==> src/rtl/traffic_rank_engine_pkg.sv <==
// traffic_rank_pkg
// Shared types and helpers for the traffic rank engine:
//   state_t       - run sequencer states
//   default_th    - threshold value loaded at reset for profile p, level k
//   pack_record   - builds a {slot, rank} record
//   record_slot / record_rank - split a record back into its fields
package traffic_rank_pkg;

    typedef enum logic [1:0] {
        ST_IDLE = 2'd0,
        ST_LOAD = 2'd1,
        ST_SCAN = 2'd2,
        ST_FIN  = 2'd3
    } state_t;

    // Reset threshold table: TH[p][k] = (k+1)*(p+1), so a higher profile index ranks more leniently
    function automatic int unsigned default_th(input int unsigned p, input int unsigned k);
        return (k + 32'd1) * (p + 32'd1);
    endfunction

    // Record layout is {slot, rank} with the rank in the low rank_w bits
    function automatic logic [31:0] pack_record(input logic [31:0] slot,
                                                input logic [31:0] rank,
                                                input int unsigned rank_w);
        return (slot << rank_w) | rank;
    endfunction

    function automatic logic [31:0] record_rank(input logic [31:0] rec, input int unsigned rank_w);
        return rec & ((32'd1 << rank_w) - 32'd1);
    endfunction

    function automatic logic [31:0] record_slot(input logic [31:0] rec, input int unsigned rank_w);
        return rec >> rank_w;
    endfunction

endpackage

==> src/rtl/traffic_rank_engine_if.sv <==
// traffic_rank_engine_if
// Bundles the engine's SYSTEM_BUS-side signals.
//   master : the requester (counter bank / config / report side) drives START, TRAFFIC_DATA,
//            DAY_TICK and CFG_*; it observes BUSY, DONE, DAY, RANKED_DATA, PEAK_*.
//   slave  : the engine itself, the opposite directions.
interface traffic_rank_engine_if #(
    parameter int N_SLOTS    = 24,
    parameter int CNT_W      = 10,
    parameter int RANK_W     = 5,
    parameter int N_LEVELS   = 8,
    parameter int N_PROFILES = 5
) ();
    localparam int SLOT_W = $clog2(N_SLOTS);
    localparam int PROF_W = $clog2(N_PROFILES);
    localparam int LVL_W  = $clog2(N_LEVELS);

    logic                               START;
    logic [N_SLOTS*CNT_W-1:0]           TRAFFIC_DATA;
    logic                               DAY_TICK;
    logic                               CFG_WE;
    logic [PROF_W-1:0]                  CFG_PROFILE;
    logic [LVL_W-1:0]                   CFG_LEVEL;
    logic [CNT_W-1:0]                   CFG_DATA;
    logic                               BUSY;
    logic                               DONE;
    logic [PROF_W-1:0]                  DAY;
    logic [N_SLOTS*(SLOT_W+RANK_W)-1:0] RANKED_DATA;
    logic [SLOT_W-1:0]                  PEAK_SLOT;
    logic [RANK_W-1:0]                  PEAK_RANK;

    modport master (
        output START, TRAFFIC_DATA, DAY_TICK, CFG_WE, CFG_PROFILE, CFG_LEVEL, CFG_DATA,
        input  BUSY, DONE, DAY, RANKED_DATA, PEAK_SLOT, PEAK_RANK
    );

    modport slave (
        input  START, TRAFFIC_DATA, DAY_TICK, CFG_WE, CFG_PROFILE, CFG_LEVEL, CFG_DATA,
        output BUSY, DONE, DAY, RANKED_DATA, PEAK_SLOT, PEAK_RANK
    );

endinterface

==> src/rtl/traffic_rank_engine_rank_lookup.sv <==
// rank_lookup
// Combinational rank of one count against one profile's threshold row.
//   count_i : traffic count
//   th_i    : N_LEVELS thresholds, level k at [k*CNT_W +: CNT_W]
//   rank_o  : 0 for a zero count or no match, else N_LEVELS-k for the lowest k with count <= TH[k]
module rank_lookup #(
    parameter int CNT_W    = 10,
    parameter int RANK_W   = 5,
    parameter int N_LEVELS = 8
) (
    input  logic [CNT_W-1:0]          count_i,
    input  logic [N_LEVELS*CNT_W-1:0] th_i,
    output logic [RANK_W-1:0]         rank_o
);

    // Priority encode: walk from the top level down so the lowest matching k is written last
    always_comb begin
        rank_o = '0;
        if (count_i == '0) begin
            rank_o = '0;
        end else begin
            for (int k = N_LEVELS - 1; k >= 0; k--) begin
                if (count_i <= th_i[k*CNT_W +: CNT_W]) begin
                    rank_o = RANK_W'(N_LEVELS - k);
                end else begin
                    rank_o = rank_o;
                end
            end
        end
    end

endmodule

==> src/rtl/traffic_rank_engine.sv <==
// traffic_rank_engine
// Snapshots a per-slot traffic vector on START and ranks one slot per cycle against the
// threshold row of the current day profile, producing {slot, rank} records and the peak slot.
// Ports:
//   CLK, RST : clock and synchronous active-high reset
//   bus      : slave side of traffic_rank_engine_if (START/TRAFFIC_DATA/DAY_TICK/CFG_* in,
//              BUSY/DONE/DAY/RANKED_DATA/PEAK_SLOT/PEAK_RANK out, all outputs registered)
module traffic_rank_engine
    import traffic_rank_pkg::*;
#(
    parameter int N_SLOTS    = 24,
    parameter int CNT_W      = 10,
    parameter int RANK_W     = 5,
    parameter int N_LEVELS   = 8,
    parameter int N_PROFILES = 5
) (
    input  logic                  CLK,
    input  logic                  RST,
    traffic_rank_engine_if.slave  bus
);

    localparam int SLOT_W = $clog2(N_SLOTS);
    localparam int PROF_W = $clog2(N_PROFILES);
    localparam int LVL_W  = $clog2(N_LEVELS);
    localparam int REC_W  = SLOT_W + RANK_W;

    state_t                    state_q, state_d;
    logic [SLOT_W-1:0]         idx_q, idx_d;
    logic [CNT_W-1:0]          snap_q [N_SLOTS];
    logic [CNT_W-1:0]          th_q [N_PROFILES][N_LEVELS];
    // Threshold row of the run profile, captured at START so that table writes and day
    // ticks in the START cycle or later cannot disturb the run in progress.
    logic [N_LEVELS*CNT_W-1:0] run_th_q;
    logic [PROF_W-1:0]         day_q;
    logic [SLOT_W-1:0]         acc_slot_q, acc_slot_d;
    logic [RANK_W-1:0]         acc_rank_q, acc_rank_d;
    logic [SLOT_W-1:0]         peak_slot_q;
    logic [RANK_W-1:0]         peak_rank_q;
    logic                      done_q;
    logic                      busy_q;
    logic [REC_W-1:0]          rec_q [N_SLOTS];
    logic [RANK_W-1:0]         rank_s;
    logic                      start_s;
    logic                      last_s;
    logic                      cfg_ok_s;

    assign start_s  = (state_q == ST_IDLE) && bus.START;
    assign last_s   = (idx_q == SLOT_W'(N_SLOTS - 1));
    assign cfg_ok_s = bus.CFG_WE && (state_q == ST_IDLE)
                      && ({1'b0, bus.CFG_PROFILE} < (PROF_W + 1)'(N_PROFILES))
                      && ({1'b0, bus.CFG_LEVEL} < (LVL_W + 1)'(N_LEVELS));

    rank_lookup #(
        .CNT_W    (CNT_W),
        .RANK_W   (RANK_W),
        .N_LEVELS (N_LEVELS)
    ) u_lookup (
        .count_i (snap_q[idx_q]),
        .th_i    (run_th_q),
        .rank_o  (rank_s)
    );

    // State register
    always_ff @(posedge CLK) begin
        if (RST) begin
            state_q <= ST_IDLE;
            idx_q   <= '0;
        end else begin
            state_q <= state_d;
            idx_q   <= idx_d;
        end
    end

    // Next-state logic for the run sequencer
    always_comb begin
        state_d = state_q;
        idx_d   = idx_q;
        case (state_q)
            ST_IDLE: begin
                if (bus.START) begin
                    state_d = ST_LOAD;
                end else begin
                    state_d = ST_IDLE;
                end
            end
            ST_LOAD: begin
                idx_d   = '0;
                state_d = ST_SCAN;
            end
            ST_SCAN: begin
                if (last_s) begin
                    state_d = ST_FIN;
                end else begin
                    idx_d = idx_q + SLOT_W'(1);
                end
            end
            ST_FIN: begin
                state_d = ST_IDLE;
            end
            default: begin
                state_d = ST_IDLE;
                idx_d   = '0;
            end
        endcase
    end

    // Peak tracking: strict compare so the earliest slot keeps a tied maximum
    always_comb begin
        acc_slot_d = acc_slot_q;
        acc_rank_d = acc_rank_q;
        if (rank_s > acc_rank_q) begin
            acc_slot_d = idx_q;
            acc_rank_d = rank_s;
        end else begin
            acc_slot_d = acc_slot_q;
            acc_rank_d = acc_rank_q;
        end
    end

    // Run datapath: snapshot, per-slot records, peak result, status flags and day counter
    always_ff @(posedge CLK) begin
        if (RST) begin
            for (int s = 0; s < N_SLOTS; s++) begin
                snap_q[s] <= '0;
                rec_q[s]  <= '0;
            end
            run_th_q    <= '0;
            acc_slot_q  <= '0;
            acc_rank_q  <= '0;
            peak_slot_q <= '0;
            peak_rank_q <= '0;
            done_q      <= 1'b0;
            busy_q      <= 1'b0;
            day_q       <= '0;
        end else begin
            done_q <= (state_d == ST_FIN);
            busy_q <= (state_d == ST_LOAD) || (state_d == ST_SCAN);
            if (bus.DAY_TICK) begin
                day_q <= (day_q == PROF_W'(N_PROFILES - 1)) ? '0 : day_q + PROF_W'(1);
            end
            if (start_s) begin
                for (int s = 0; s < N_SLOTS; s++) begin
                    snap_q[s] <= bus.TRAFFIC_DATA[s*CNT_W +: CNT_W];
                end
                for (int k = 0; k < N_LEVELS; k++) begin
                    run_th_q[k*CNT_W +: CNT_W] <= th_q[day_q][k];
                end
                acc_slot_q <= '0;
                acc_rank_q <= '0;
            end
            if (state_q == ST_SCAN) begin
                rec_q[idx_q] <= REC_W'(pack_record(32'(idx_q), 32'(rank_s), RANK_W));
                acc_slot_q   <= acc_slot_d;
                acc_rank_q   <= acc_rank_d;
                if (last_s) begin
                    peak_slot_q <= acc_slot_d;
                    peak_rank_q <= acc_rank_d;
                end
            end
        end
    end

    // Threshold table: defaults on reset, writes accepted only while idle and in range
    always_ff @(posedge CLK) begin
        if (RST) begin
            for (int p = 0; p < N_PROFILES; p++) begin
                for (int k = 0; k < N_LEVELS; k++) begin
                    th_q[p][k] <= CNT_W'(default_th(p, k));
                end
            end
        end else if (cfg_ok_s) begin
            th_q[bus.CFG_PROFILE][bus.CFG_LEVEL] <= bus.CFG_DATA;
        end
    end

    assign bus.BUSY      = busy_q;
    assign bus.DONE      = done_q;
    assign bus.DAY       = day_q;
    assign bus.PEAK_SLOT = peak_slot_q;
    assign bus.PEAK_RANK = peak_rank_q;

    for (genvar g = 0; g < N_SLOTS; g++) begin : g_rec
        assign bus.RANKED_DATA[g*REC_W +: REC_W] = rec_q[g];
    end

endmodule

==> src/flat_wrapper.sv <==
// flat-port wrapper written by rule: the top's interface ports become plain ports
module traffic_rank_engine_flat import traffic_rank_pkg::*;
#(
    parameter int N_SLOTS    = 24,
    parameter int CNT_W      = 10,
    parameter int RANK_W     = 5,
    parameter int N_LEVELS   = 8,
    parameter int N_PROFILES = 5
)
  (CLK, RST, bus_START, bus_TRAFFIC_DATA, bus_DAY_TICK, bus_CFG_WE, bus_CFG_PROFILE, bus_CFG_LEVEL, bus_CFG_DATA, bus_BUSY, bus_DONE, bus_DAY, bus_RANKED_DATA, bus_PEAK_SLOT, bus_PEAK_RANK);
  traffic_rank_engine_if #(.N_SLOTS(N_SLOTS), .CNT_W(CNT_W), .RANK_W(RANK_W), .N_LEVELS(N_LEVELS), .N_PROFILES(N_PROFILES)) bus_i ();
  input  logic CLK;
  input  logic RST;
  input wire logic [$bits(bus_i.START)-1:0] bus_START;
  input wire logic [$bits(bus_i.TRAFFIC_DATA)-1:0] bus_TRAFFIC_DATA;
  input wire logic [$bits(bus_i.DAY_TICK)-1:0] bus_DAY_TICK;
  input wire logic [$bits(bus_i.CFG_WE)-1:0] bus_CFG_WE;
  input wire logic [$bits(bus_i.CFG_PROFILE)-1:0] bus_CFG_PROFILE;
  input wire logic [$bits(bus_i.CFG_LEVEL)-1:0] bus_CFG_LEVEL;
  input wire logic [$bits(bus_i.CFG_DATA)-1:0] bus_CFG_DATA;
  output wire logic [$bits(bus_i.BUSY)-1:0] bus_BUSY;
  output wire logic [$bits(bus_i.DONE)-1:0] bus_DONE;
  output wire logic [$bits(bus_i.DAY)-1:0] bus_DAY;
  output wire logic [$bits(bus_i.RANKED_DATA)-1:0] bus_RANKED_DATA;
  output wire logic [$bits(bus_i.PEAK_SLOT)-1:0] bus_PEAK_SLOT;
  output wire logic [$bits(bus_i.PEAK_RANK)-1:0] bus_PEAK_RANK;
  assign bus_i.START = bus_START;
  assign bus_i.TRAFFIC_DATA = bus_TRAFFIC_DATA;
  assign bus_i.DAY_TICK = bus_DAY_TICK;
  assign bus_i.CFG_WE = bus_CFG_WE;
  assign bus_i.CFG_PROFILE = bus_CFG_PROFILE;
  assign bus_i.CFG_LEVEL = bus_CFG_LEVEL;
  assign bus_i.CFG_DATA = bus_CFG_DATA;
  assign bus_BUSY = bus_i.BUSY;
  assign bus_DONE = bus_i.DONE;
  assign bus_DAY = bus_i.DAY;
  assign bus_RANKED_DATA = bus_i.RANKED_DATA;
  assign bus_PEAK_SLOT = bus_i.PEAK_SLOT;
  assign bus_PEAK_RANK = bus_i.PEAK_RANK;
  traffic_rank_engine #(.N_SLOTS(N_SLOTS), .CNT_W(CNT_W), .RANK_W(RANK_W), .N_LEVELS(N_LEVELS), .N_PROFILES(N_PROFILES)) u_core (.CLK(CLK), .RST(RST), .bus(bus_i));
endmodule
==> config.mk <==
export PLATFORM = ihp-sg13g2
export DESIGN_NAME = traffic_rank_engine_flat
export DESIGN_NICKNAME = d
export VERILOG_FILES = /design/src/rtl/traffic_rank_engine_pkg.sv /design/src/rtl/traffic_rank_engine_if.sv /design/src/rtl/traffic_rank_engine_rank_lookup.sv /design/src/rtl/traffic_rank_engine.sv /design/src/flat_wrapper.sv
export SDC_FILE = /design/constraint.sdc
export NUM_CORES = 2
export LEC_CHECK = 0
export ABC_AREA = 1
export BUFFER_PORTS_ARGS = -buffer_cell sg13g2_buf_4
export CAP_MARGIN = 20
export CORE_MARGIN = 24
export CORE_UTILIZATION = 40
export CTS_CLUSTER_DIAMETER = 60
export DETAILED_ROUTE_END_ITERATION = 8
export SYNTH_ARGS = -nofsm -noshare
export SYNTH_HDL_FRONTEND = slang
export SYNTH_HIERARCHICAL = 1
export SYNTH_SLANG_ARGS = --single-unit
==> constraint.sdc <==
create_clock -name CLK -period 3.1 [get_ports CLK]
set_clock_uncertainty 0.2 [all_clocks]
set_input_delay 0.155 -clock CLK [delete_from_list [all_inputs] [get_ports CLK]]
set_output_delay 0.155 -clock CLK [all_outputs]
set_load 0.02 [all_outputs]
==> summary.md <==
| Metric | Value |
|---|---|
| Pre-CTS setup slack | `-0.527 ns` |
| Crit path max fanout | `8` |
| HP Class | `reg -> reg` |
| Core ar. | `211000 µm²` |
| Initial Utilization | `0.403` |
| Full die area | `258000 µm²` |
| Max Cap Viol | `0` |
| Die Y-Extent | `508 µm` |
| Unique masters post-synth | `36` |
| Leakage power | `6720 nW` |
| GRT overflow | `0` |
| H-tree levels | `5` |
| Status | `finished with violations` |
| Cell Rows | `121` |
| Vias post-DR | `43100` |
| # setup viols final | `18` |
| Dpl hpwl | `171000 µm` |
| Fillers | `11100` |
| WL/cell | `30.2 µm` |
| Final Net Count | `7897` |
| Clk buf depth | `4` |
| Required @ worst endpoint | `3.21 ns` |
| Post-Route WL | `232000 µm` |
| DR iter-0 viols | `2697` |
| Max stage delay on crit path | `0.21 ns` |
| Unrepaired setup endpoints after global routing | `true` |
| Metal4 WL | `10500 µm` |
| Yosys reg bits | `997` |
| CTS Buf Count | `187` |
| Area Overhead vs Synth | `38.7%` |
| Metal3 wire len | `101000 µm` |
| # IOs | `516` |
| Highest clock rate | `0.306 GHz` |
| Critical path launch point type | `flop` |
| TritonCTS clock tree | `done` |
| Max-fanout violation count | `1` |
| DRC | `0` |
| ANT nets after route | `0` |
| Fin cells | `7688` |
| Antenna violations before repair | `4` |
| Most frequent cells in the layout | `tiehi (997), dfrbpq_1 (995), nand2_1 (946), o21ai_1 (919), inv_1 (550)` |
| Peak VDD IR | `15200 µV` |
| First-pass GRT wire length | `331000 µm` |
| Slew headroom | `0.766` |
| Seq/Total Area, Yosys | `0.576` |
| Final period util | `1.05` |
| Synth Flop Type | `dfrbpq_1` |
| Largest net degree at the start of global routing | `25` |
| Yosys warning count | `22` |
| Worst hold slack | `0.0746 ns` |
| Vias/cell | `5.61` |
| Setup CP Type | `reg -> reg` |
| Clock Root Buffer | `buf_16` |
| Number of global-route vias before repair | `43200` |
| Minimum clock period | `3.27 ns` |
| Worst-Skew Late Latency | `0.43 ns` |
| Total GRT Usage | `0.110` |
| Dpl cells | `7052` |
| Most used cell, CP | `nand2_2` |
| Hold Vio Cnt, Final | `0` |
| Endpoint type of the worst setup path | `flop` |
| CTS Sinks | `997` |
| Commonest non-fill, non-tap cell in the layout | `tiehi` |
| Slew Limit Fails | `0` |
| Power Density | `297 nW/µm²` |
| Final setup margin | `-0.167 ns` |
| Layout cell share with drive strength beyond 1 | `0.143` |
| Tapcells | `0` |
| CP max-delay cell | `dfrbpq_2` |
| Worst-path clk slew | `0.02 ns` |
| Global placement routability congestion | `0.545` |
| Synthesized cell area | `84800 µm²` |
| Syn Area/Cell | `16.0 µm²` |
| Cells after Synth | `5304` |
| Worst Path Arrival | `3.38 ns` |
| Failing checks | `fanout limit, setup timing` |
| 1st-pass router iterations | `5` |
| Die Width | `508 µm` |
| Worst Tran Pin Value | `0.586 ns` |
| Top Metal Used | `Metal5` |
| Wire length on Metal2 | `121000 µm` |
| Port Buffer Count | `515` |
[worst max-delay path, delay by kind of cell, from the launching register on]
family,cells,cell delay [ns]
AO/OA/AOI/OAI,2,0.20
flip-flops,1,0.21
buffers and inverters,10,0.75
AND/OR/NAND/NOR,23,1.79
[per-stage QoR]
step | utilization | area, µm² | setup TNS (ns) | total power, mW
final | 0.559 | 118000 | -2.74 | 34.9
after global routing | 0.559 | 118000 | -7.71 | 35.7
after CTS | 0.550 | 116000 | -0.201 | 34.7
after detailed placement | 0.480 | 101000 | -35.10 | 20.4
after global placement | 0.480 | 101000 | -17.32 | 20.4
after floorplan | - | 92000 | 0 | 19.4
[kinds of logic after synthesis]
logic type	synth area share
AO/OA/AOI/OAI	0.143
other	0.000171
XOR/XNOR	0.00171
buffers and inverters	0.0850
flip-flops	0.576
AND/OR/NAND/NOR	0.194
[metal layers]
metal   GRT usage  vias to the layer above
Metal4    0.00574                        8
Metal3      0.178                     1205
Metal2      0.267                    20100
Metal1          -                    21800
Metal5          0                        -
[path summary, 6_finish.rpt]
path,startpoint,to,slack [ns],cells after the start
worst max register to register,flop,u_core/bus.PEAK_SLOT[1],-0.17,35
worst min register to register,u_core/rec_q[0][7],u_core/rec_q[0][7],0.07,1
worst max-delay path,flop,u_core/bus.PEAK_SLOT[1],-0.17,35
worst min-delay path,u_core/rec_q[0][7],u_core/rec_q[0][7],0.07,1
[sequential cells by signal, indices dropped and copies added (netlist names), 2 cells and up, named ones only]
name	count
u_core/idx_q	5
u_core/rec_q	240
u_core/bus.DAY	3
u_core/run_th_q	80
u_core/snap_q	240
u_core/th_q	400
u_core/state_q	2
u_core/acc_slot_q	5
u_core/acc_rank_q	5
u_core/bus.PEAK_SLOT	5
u_core/bus.PEAK_RANK	5
[cells in the mapped netlist (3+ instances only)]
cell type,n,area (µm²)
xnor2_1,6,87.1
nand4_1,40,435
nor2b_2,6,76.2
inv_2,15,109
a221oi_1,12,174
xor2_1,4,58.1
nor2b_1,87,789
inv_1,546,2970
inv_8,6,109
buf_8,17,401
nand2_1,973,7060
buf_16,3,136
and2_1,4,36.3
nor3_1,19,172
dfrbpq_1,997,48800
buf_4,47,682
a21o_1,7,88.9
o21ai_1,919,8340
nand2_2,66,719
nor2_2,21,229
a22oi_1,134,1450
buf_2,113,1030
nor2_1,215,1560
inv_4,5,54.4
nor3_2,12,196
a21oi_1,225,2040
nand3_1,370,3360
nand2b_1,194,1760
buf_1,232,1680
[where the power goes]
part	switching [mW]	total [mW]	internal (mW)
registers	0.159	17.9	17.8
clock network	4.44	14.0	9.60
logic	1.74	2.91	1.18
[final cells by class]
class / count / area [µm²] / area share
Timing Repair Buffer: 1559 / 19700 / 0.168
Multi-Input combinational cell: 3320 / 29000 / 0.247
Inverter: 573 / 3300 / 0.0280
Antenna cell: 1 / 5.44 / 0.0000463
Sequential cell: 997 / 48800 / 0.415
Clock buffer: 208 / 9240 / 0.0786
Tie cell: 998 / 7240 / 0.0616
Clock inverter: 32 / 240 / 0.00204
[timing repair]
item                       in CTS  in global routing
pin swaps                      31                 56
hold buffers                  289                 82
gates cloned                    0                  0
setup buffers                  17                 11
setup endpoints to repair     108                106
hold endpoints to repair      357                 82
resized for setup              64                 73
(Power assumes the default switching activity.)
